--- config.mk ---
export PLATFORM = asap7
export DESIGN_NAME = asip_loader_flat
export DESIGN_NICKNAME = d
export VERILOG_FILES = /design/src/rtl/asip_loader_pkg.sv /design/src/rtl/asip_loader_if.sv /design/src/rtl/asip_loader_hdr_dec.sv /design/src/rtl/asip_loader.sv /design/src/flat_wrapper.sv
export SDC_FILE = /design/constraint.sdc
export NUM_CORES = 1
export LEC_CHECK = 0
export BUFFER_PORTS_ARGS = -buffer_cell BUFx2_ASAP7_75t_R
export CELL_PAD_IN_SITES_DETAIL_PLACEMENT = 1
export CELL_PAD_IN_SITES_GLOBAL_PLACEMENT = 2
export CORE_MARGIN = 0.5
export CORE_UTILIZATION = 30
export CORNER = BC
export CTS_CLUSTER_DIAMETER = 8
export DETAILED_ROUTE_END_ITERATION = 10
export GPL_TIMING_DRIVEN = 0
export HOLD_SLACK_MARGIN = 8.0
export PLACE_DENSITY = 0.66
export SLEW_MARGIN = 20
export SYNTH_ARGS = -nofsm -noshare
export SYNTH_HDL_FRONTEND = slang
export SYNTH_SLANG_ARGS = --single-unit
--- constraint.sdc ---
# times in ps, capacitances in fF
create_clock -name clk -period 440 [get_ports clk]
set_input_delay 0 -clock clk [delete_from_list [all_inputs] [get_ports clk]]
set_output_delay 0 -clock clk [all_outputs]
set_load 5 [all_outputs]
--- src/rtl/asip_loader_pkg.sv ---
// Shared definitions for the ASIP program/data loader: default widths,
// header field positions, opcode and FSM state encodings, decoded header.
package asip_loader_pkg;

    localparam int MEM_W_DEF     = 32;
    localparam int IMEMADDRW_DEF = 7;
    localparam int DMEMADDRW_DEF = 10;

    // Header word layout
    localparam int HDR_OP_HI   = 31;
    localparam int HDR_OP_LO   = 30;
    localparam int HDR_CNT_HI  = 29;
    localparam int HDR_CNT_LO  = 20;
    localparam int HDR_BASE_HI = 9;
    localparam int HDR_BASE_LO = 0;
    localparam int HDR_CNT_W   = HDR_CNT_HI - HDR_CNT_LO + 1;
    localparam int HDR_BASE_W  = HDR_BASE_HI - HDR_BASE_LO + 1;

    typedef enum logic [1:0] {
        OP_LD_IMEM = 2'b00,
        OP_LD_DMEM = 2'b01,
        OP_RUN     = 2'b10,
        OP_STOP    = 2'b11
    } op_e;

    // CHK only exists when the checksum feature is built in
    typedef enum logic [1:0] {
        ST_IDLE = 2'd0,
        ST_LOAD = 2'd1,
`ifdef LOADER_CHECKSUM_EN
        ST_CHK  = 2'd2,
`endif
        ST_RUN  = 2'd3
    } state_e;

    typedef struct packed {
        op_e                   op;
        logic [HDR_CNT_W-1:0]  cnt_m1;
        logic [HDR_BASE_W-1:0] base;
    } hdr_t;

endpackage

--- src/rtl/asip_loader_if.sv ---
// Host word stream into the loader: valid/ready handshake plus data word.
interface asip_loader_if
    import asip_loader_pkg::*;
#(
    parameter int MEM_W = MEM_W_DEF
);
    logic             h_valid;
    logic             h_ready;
    logic [MEM_W-1:0] h_data;

    modport master (output h_valid, output h_data, input h_ready);
    modport slave  (input h_valid, input h_data, output h_ready);
endinterface

--- src/rtl/asip_loader_hdr_dec.sv ---
// Combinational header decode: splits a host word into opcode, count-1, base.
module loader_hdr_dec
    import asip_loader_pkg::*;
(
    input  logic [31:0] word,
    output hdr_t        hdr
);
    // Bits between the count and base fields carry no meaning
    logic unused_gap;
    assign unused_gap = ^word[HDR_CNT_LO-1:HDR_BASE_HI+1];

    assign hdr.op     = op_e'(word[HDR_OP_HI:HDR_OP_LO]);
    assign hdr.cnt_m1 = word[HDR_CNT_HI:HDR_CNT_LO];
    assign hdr.base   = word[HDR_BASE_HI:HDR_BASE_LO];
endmodule

--- src/rtl/asip_loader.sv ---
// ASIP loader: takes a header/payload word stream from the host, writes the
// payload into instruction or data memory, and hands the memories to the
// core on a run header until a stop header arrives.
// Optional feature macro: LOADER_CHECKSUM_EN (running XOR of payload words,
// checked against one extra word after each load; mismatch sets sticky err).
module asip_loader
    import asip_loader_pkg::*;
#(
    parameter int MEM_W     = MEM_W_DEF,   // must be >= 32 (header is 32 bits)
    parameter int IMEMADDRW = IMEMADDRW_DEF,
    parameter int DMEMADDRW = DMEMADDRW_DEF
) (
    input  logic                 clk,
    input  logic                 reset_b,
    asip_loader_if.slave         host,
    output logic                 imem_we,
    output logic [IMEMADDRW-1:0] imem_addr,
    output logic                 dmem_we,
    output logic [DMEMADDRW-1:0] dmem_addr,
    output logic [MEM_W-1:0]     mem_din,
    output logic                 t_cs,
    output logic                 busy,
    output logic                 err
);
    // One address counter wide enough for either memory; each port takes
    // its low bits, which gives the modulo wrap for free.
    localparam int AW = (IMEMADDRW > DMEMADDRW) ? IMEMADDRW : DMEMADDRW;

    state_e               state;
    hdr_t                 hdr;
    logic                 ready_q;
    logic                 xfer;
    logic                 tgt_dmem;
    logic [AW-1:0]        addr_cnt;
    logic [HDR_CNT_W-1:0] rem;      // payload words left after the current one
    logic                 run_ok;

`ifdef LOADER_CHECKSUM_EN
    logic [MEM_W-1:0] csum;
    logic             err_q;
    assign err    = err_q;
    assign run_ok = ~err_q;
`else
    assign err    = 1'b0;
    assign run_ok = 1'b1;
`endif

    assign host.h_ready = ready_q;
    assign xfer         = host.h_valid & ready_q;

    loader_hdr_dec u_hdr_dec (
        .word (host.h_data[31:0]),
        .hdr  (hdr)
    );

    // Loader FSM: header handling, payload write sequencing, run/stop handover
    always_ff @(posedge clk or negedge reset_b) begin
        if (!reset_b) begin
            state     <= ST_IDLE;
            ready_q   <= 1'b0;
            imem_we   <= 1'b0;
            dmem_we   <= 1'b0;
            imem_addr <= '0;
            dmem_addr <= '0;
            mem_din   <= '0;
            t_cs      <= 1'b0;
            busy      <= 1'b0;
            tgt_dmem  <= 1'b0;
            addr_cnt  <= '0;
            rem       <= '0;
`ifdef LOADER_CHECKSUM_EN
            csum      <= '0;
            err_q     <= 1'b0;
`endif
        end else begin
            // Ready in every state once out of reset; strobes are single-cycle
            ready_q <= 1'b1;
            imem_we <= 1'b0;
            dmem_we <= 1'b0;

            case (state)
                ST_IDLE: begin
                    if (xfer) begin
                        if (hdr.op == OP_LD_IMEM || hdr.op == OP_LD_DMEM) begin
                            tgt_dmem <= (hdr.op == OP_LD_DMEM);
                            addr_cnt <= AW'(hdr.base);
                            rem      <= hdr.cnt_m1;
`ifdef LOADER_CHECKSUM_EN
                            csum     <= '0;
`endif
                            busy     <= 1'b1;
                            state    <= ST_LOAD;
                        end else if (hdr.op == OP_RUN && run_ok) begin
                            t_cs  <= 1'b1;
                            state <= ST_RUN;
                        end
                        // stop header (or refused run) is dropped
                    end
                end

                ST_LOAD: begin
                    if (xfer) begin
                        mem_din <= host.h_data;
                        if (tgt_dmem) begin
                            dmem_we   <= 1'b1;
                            dmem_addr <= addr_cnt[DMEMADDRW-1:0];
                        end else begin
                            imem_we   <= 1'b1;
                            imem_addr <= addr_cnt[IMEMADDRW-1:0];
                        end
                        addr_cnt <= addr_cnt + AW'(1);
                        rem      <= rem - HDR_CNT_W'(1);
`ifdef LOADER_CHECKSUM_EN
                        csum     <= csum ^ host.h_data;
                        if (rem == '0) begin
                            state <= ST_CHK;
                        end
`else
                        if (rem == '0) begin
                            busy  <= 1'b0;
                            state <= ST_IDLE;
                        end
`endif
                    end
                end

`ifdef LOADER_CHECKSUM_EN
                ST_CHK: begin
                    if (xfer) begin
                        if (host.h_data != csum) begin
                            err_q <= 1'b1;
                        end
                        busy  <= 1'b0;
                        state <= ST_IDLE;
                    end
                end
`endif

                ST_RUN: begin
                    // Core owns the memories; only a stop header matters
                    if (xfer && hdr.op == OP_STOP) begin
                        t_cs  <= 1'b0;
                        state <= ST_IDLE;
                    end
                end

                default: begin
                    busy  <= 1'b0;
                    t_cs  <= 1'b0;
                    state <= ST_IDLE;
                end
            endcase
        end
    end

endmodule

--- src/flat_wrapper.sv ---
// flat-port wrapper written by rule: the top's interface ports become plain ports
module asip_loader_flat import asip_loader_pkg::*;
#(
    parameter int MEM_W     = MEM_W_DEF,                                       
    parameter int IMEMADDRW = IMEMADDRW_DEF,
    parameter int DMEMADDRW = DMEMADDRW_DEF
)
  (clk, reset_b, imem_we, imem_addr, dmem_we, dmem_addr, mem_din, t_cs, busy, err, host_h_valid, host_h_data, host_h_ready);
  asip_loader_if #(.MEM_W(MEM_W)) host_i ();
  input  logic clk;
  input  logic reset_b;
  output logic imem_we;
  output logic [IMEMADDRW-1:0] imem_addr;
  output logic dmem_we;
  output logic [DMEMADDRW-1:0] dmem_addr;
  output logic [MEM_W-1:0] mem_din;
  output logic t_cs;
  output logic busy;
  output logic err;
  input wire logic [$bits(host_i.h_valid)-1:0] host_h_valid;
  input wire logic [$bits(host_i.h_data)-1:0] host_h_data;
  output wire logic [$bits(host_i.h_ready)-1:0] host_h_ready;
  assign host_i.h_valid = host_h_valid;
  assign host_i.h_data = host_h_data;
  assign host_h_ready = host_i.h_ready;
  asip_loader #(.MEM_W(MEM_W), .IMEMADDRW(IMEMADDRW), .DMEMADDRW(DMEMADDRW)) u_core (.clk(clk), .reset_b(reset_b), .host(host_i), .imem_we(imem_we), .imem_addr(imem_addr), .dmem_we(dmem_we), .dmem_addr(dmem_addr), .mem_din(mem_din), .t_cs(t_cs), .busy(busy), .err(err));
endmodule
# Yosys cells after proc, flatten, opt, wreduce, memory -nomap -nowiden
# Cells that the tools add are included.
# totals
latchBits,0
reg_bits,77
mem_bits_rw,0
n_memories,0
rom_bits,0
in_bits,35
word_cells,76
# op_classes
add_sub_neg,2
magnitude_cmp,0
muxes,31
n_mul,0
reduce_logical,14
eq_ne,13
div,0
shifts,0
n_bitwise,4
# op_table
operator,n
$mux W10,6
$pmux W10 S2,2
$reduce_and A5 Y1,3
$mux W1,14
$mux W2,6
$ne A2 B1 Y1 const B,6
$add A10 B1 Y10 const B,1
$logic_not A10 Y1,1
$sub A10 B1 Y10 const B,1
$reduce_and A3 Y1,3
$eq A2 B2 Y1 const B,3
$pmux W1 S3,2
$pmux W2 S3,1
$eq A2 B1 Y1 const B,2
$logic_not A2 Y1,2
$reduce_and A4 Y1,1
$ne A3 B1 Y1 const B,1
$not A1 Y1,3
$ne A2 B2 Y1 const B,1
$reduce_and A2 Y1,1
$reduce_bool A2 Y1,1
$and A1 B1 Y1,1
$logic_and A1 B1 Y1,1
$logic_or A1 B1 Y1,1

# Longest topological paths before layout
# depth
ltp_word,5
depth_mapped,7
mapped_depth_nobuf,4

# Hierarchy
# From an unflattened synthesis, not the netlist that was laid out.
# hier_totals
cells_unflattened,426
area_unflattened_um2,59.311
# modules_own_cells
mod,area_each_um2,cells_each,seq_area_each_um2,instances
asip_loader,57.708,404,29.189,1
loader_hdr_dec,1.604,22,0.000,1

# Worst setup path after synthesis
# No wires, ideal clock.
# synth_timing
path_type,reg-to-reg
startpoint,"register u_core.ready_q, in the netlist u_core.host.h_ready"
endpoint,register u_core.addr_cnt[0]
path_buffers,2
setup_ps,14.8
setup_slack_ps,254.7
t_arrival_ps,170.6
t_required_ps,425.2
stages_incl_launch_ff,6
path_cell_list,DFFASRHQNx1 -> INVx1 -> AND4x1 -> BUFx3 -> BUFx2 -> OA211x2
# synth_between
elab_chain_cells,3
elab_cells_between_ends,4
classes_between,eq/ne (2); bitwise (1); reduce/logical (1)
# synth_rtl
item,line,rtl
start: declaration,asip_loader.sv:31,logic ready_q;
start signal: assignment,asip_loader.sv:60,ready_q <= 1'b0;
start signal: assignment,asip_loader.sv:77,ready_q <= 1'b1;
$and A1 B1 Y1 *,asip_loader.sv:49,assign xfer = host.h_valid & ready_q;
$ne A2 B1 Y1 (no source line),-,
$reduce_and A4 Y1 (no source line) *,-,
end signal: assignment,asip_loader.sv:86,addr_cnt <= AW'(hdr.base);
end signal: assignment,asip_loader.sv:111,addr_cnt <= addr_cnt + AW'(1);
end: declaration,asip_loader.sv:34,logic [AW-1:0] addr_cnt;
# Mark *: on every way between the ends. The rest lies on a longest branch, timed or not.
# A chain may end at the register's enable or synchronous reset.

# Worst setup path after layout
# layout_timing
startpoint,"register u_core.ready_q, in the netlist u_core.host.h_ready"
endpoint,register u_core.mem_din[16]
# layout_between
elab_chain_cells,2
# layout_rtl
item,line,rtl
$and A1 B1 Y1,asip_loader.sv:49,
$reduce_and A2 Y1 (no source line),-,
end signal: assignment,asip_loader.sv:103,mem_din <= host.h_data;
end: declaration,asip_loader.sv:20,"output logic [MEM_W-1:0] mem_din,"
# No other way between the ends.

==> run summary <==
wire length per cell -> 1.84 um
Syn Area/Cell -> 0.142 um2
WL M2 -> 611 um
total clock buffers created by CTS -> 9
synthesized area -> 57.5 um2
crit path kind -> register to register
Worst R2R Setup Slack -> 226 ps
# IOs -> 90
first-pass GRT wire length -> 2430 um
M4 routed WL -> 82 um
CTS tree -> done
# fillers -> 1,324
leakage power -> 0.0419 uW
max-cap violations -> 0
DRT iter0 DRCs -> 61
fin crit share -> 0.487
M3 WL -> 781 um
CP required -> 477 ps
hold crit path type -> input port to register
synth top area cells -> DFFASRHQNx1 (51%), AO21x1 (6.4%), INVx1 (5.6%)
fin util -> 0.437
Ys Warns -> 1
worst hold path stage count -> 6
cell with the most instances after synthesis -> DFFASRHQNx1
endpoints failing hold -> 0
vias in the first global route -> 5,001
clk sinks -> 77
critical path capture point type -> register
Max Fanout on Critical Path -> 10
total die area -> 220 um2
Slew Viols, Final -> 0
PortBufs -> 88
cell taking the most area after synthesis -> DFFASRHQNx1
Synth top cells by count -> DFFASRHQNx1 (77), INVx1 (73), AO21x1 (42)
Synth Instances -> 404
area of the multi-input gates -> 22.3 um2
Worst Hold End -> u_core.mem_din[10]
register area -> 29.2 um2
Post-Route WL -> 1520 um
Worst-path clk slew -> 18 ps
Synth cell types -> 31
ANT nets after route -> 0
Synth Flop Type -> DFFASRHQNx1
synthesized flop and latch total -> 77
CP startpoint kind -> register
Period minus WS final -> 214 ps
starting density of the core -> 0.303
residual DRC count -> 0
Skew-Pair Late Insertion Delay -> 48 ps
Slew headroom -> 0.706
Rows -> 51
post-synthesis sequential area ratio -> 0.508
Via-to-Cell Ratio -> 5.94
vias -> 4,914
Reg-to-Reg Start -> u_core.host.h_ready
maximum clock insertion buffer count -> 2
Worst R2R Path Depth -> 7
HP Start -> host_h_data[10]
Slew @ Worst Pin -> 94.1 ps
Synth top area share -> 0.508
clk root buf -> BUFx4
largest net degree at the start of global routing -> 29
first-pass iteration count of the detailed router -> 2
Final nets -> 755
global router's overall resource usage -> 0.0865
Pwr per Cell Area -> 13,100 nW/um2
setup violators final -> 0
fmax -> 4670 MHz
hpwl dp -> 1020 um
H-Tree Depth -> 3
share of cells above drive strength 1 -> 0.476
unrepaired setup endpoints after global routing -> no
maximum vdd drop -> 2.65 mV
Worst Path Arrival -> 251 ps
diode count -> 0
Crit Reg-Reg Endpoint -> u_core.mem_din[16]
Clock Skews -> 3.17 ps
Core Area -> 190 um2
Async S/R FF share, synth -> 1.00
outcome -> complete, no violations
setup_tns -> 0 ps
GP Congestion -> 0.517
highest routed metal layer -> M5
Layout area overhead -> 44.1%
DIE HEIGHT -> 14.8 um
die width -> 14.8 um
total gr overflow -> 0
## through the flow
stage	hold WS, ps	cells	worst slack (ps)	cell area [um2]	total power, uW
6_report	10.9	827	226	82.8	1090
4_1_cts	8.45	827	224	82.8	1090
3_5_place_dp	14.8	673	243	70.9	850
3_3_place_gp	16.6	671	244	70.2	845
5_1_grt	8.39	827	217	82.8	1120
2_1_floorplan	-16.9	481	255	60.9	739
## cells by family after synthesis
logic type             share of synthesized area
AO/OA/AOI/OAI                              0.221
buffers and inverters                      0.102
flip-flops                                 0.508
other                                    0.00152
AND/OR/NAND/NOR                            0.167
## state kept, by name (all words and copies together) (netlist names)
signal and cells:
u_core.busy 1, u_core.imem_addr 7, u_core.tgt_dmem 1, u_core.dmem_we 1, u_core.state 2, u_core.rem 10, u_core.t_cs 1, u_core.imem_we 1
u_core.dmem_addr 10, u_core.mem_din 32, u_core.host.h_ready 1, u_core.addr_cnt 10
## layer usage
layer | global-route usage | up-vias
M1 | - | 1889
M2 | 0.192 | 2754
M3 | 0.182 | 204
M4 | 0.0184 | 67
M5 | 0.0279 | 0
M6 | 0 | 0
M7 | 0 | -
## final cells by class
type                            count  share of cell area
Clock buffer                       12              0.0188
Timing Repair Buffer              228               0.207
Tap cell                          102              0.0359
Sequential cell                    77               0.352
Buffer                             29              0.0312
Inverter                           74              0.0398
Tie cell                           79              0.0417
Multi-Input combinational cell    222               0.270
Clock inverter                      4             0.00405
## placed cells by master, fill, tap and decap left out, types with 11 or more instances in the layout
| cell type | instances |
|---|---|
| AOI21x1 | 20 |
| AO21x1 | 42 |
| AND4x1 | 12 |
| BUFx2 | 247 |
| AND2x2 | 34 |
| OAI22x1 | 11 |
| AND3x1 | 14 |
| OA21x2 | 22 |
| TIEHIx1 | 78 |
| OR3x1 | 19 |
| INVx1 | 73 |
| DFFASRHQNx1 | 77 |
## worst max-delay path, cell delays in order (launching register included)
cell	delay [ps]
DFFASRHQNx1	57
INVx1	22
AND4x1	37
BUFx2	28
AND2x2	19
BUFx2	12
AO21x1	11
BUFx2	13
## worst max-delay path by stage
| stage | startpoint | end | slack [ps] | cells after the start |
|---|---|---|---|---|
| 2_1_floorplan | u_core.host.h_ready | u_core.addr_cnt[0] | 255 | 5 |
| 3_3_place_gp | u_core.state[0] | u_core.addr_cnt[0] | 244 | 6 |
| 3_5_place_dp | u_core.state[0] | u_core.addr_cnt[0] | 243 | 6 |
| 4_1_cts | u_core.host.h_ready | u_core.mem_din[12] | 224 | 7 |
| 5_1_grt | u_core.host.h_ready | u_core.mem_din[16] | 217 | 7 |
| 6_report | u_core.host.h_ready | u_core.mem_din[16] | 226 | 7 |
## power breakdown
part           switching [uW]  total (uW)  internal [uW]
Combinational             256         469            212
Sequential               65.8         421            356
Clock                     101         196           95.1
Total                     423        1090            663
## repair_timing
item | 4_1_cts | 5_1_grt
hold endpoints to repair | 106 | 0
gates resized for setup | 0 | 0
hold buffers | 138 | 0
setup buffers | 0 | 0
Power figures use the tool's default switching activity.
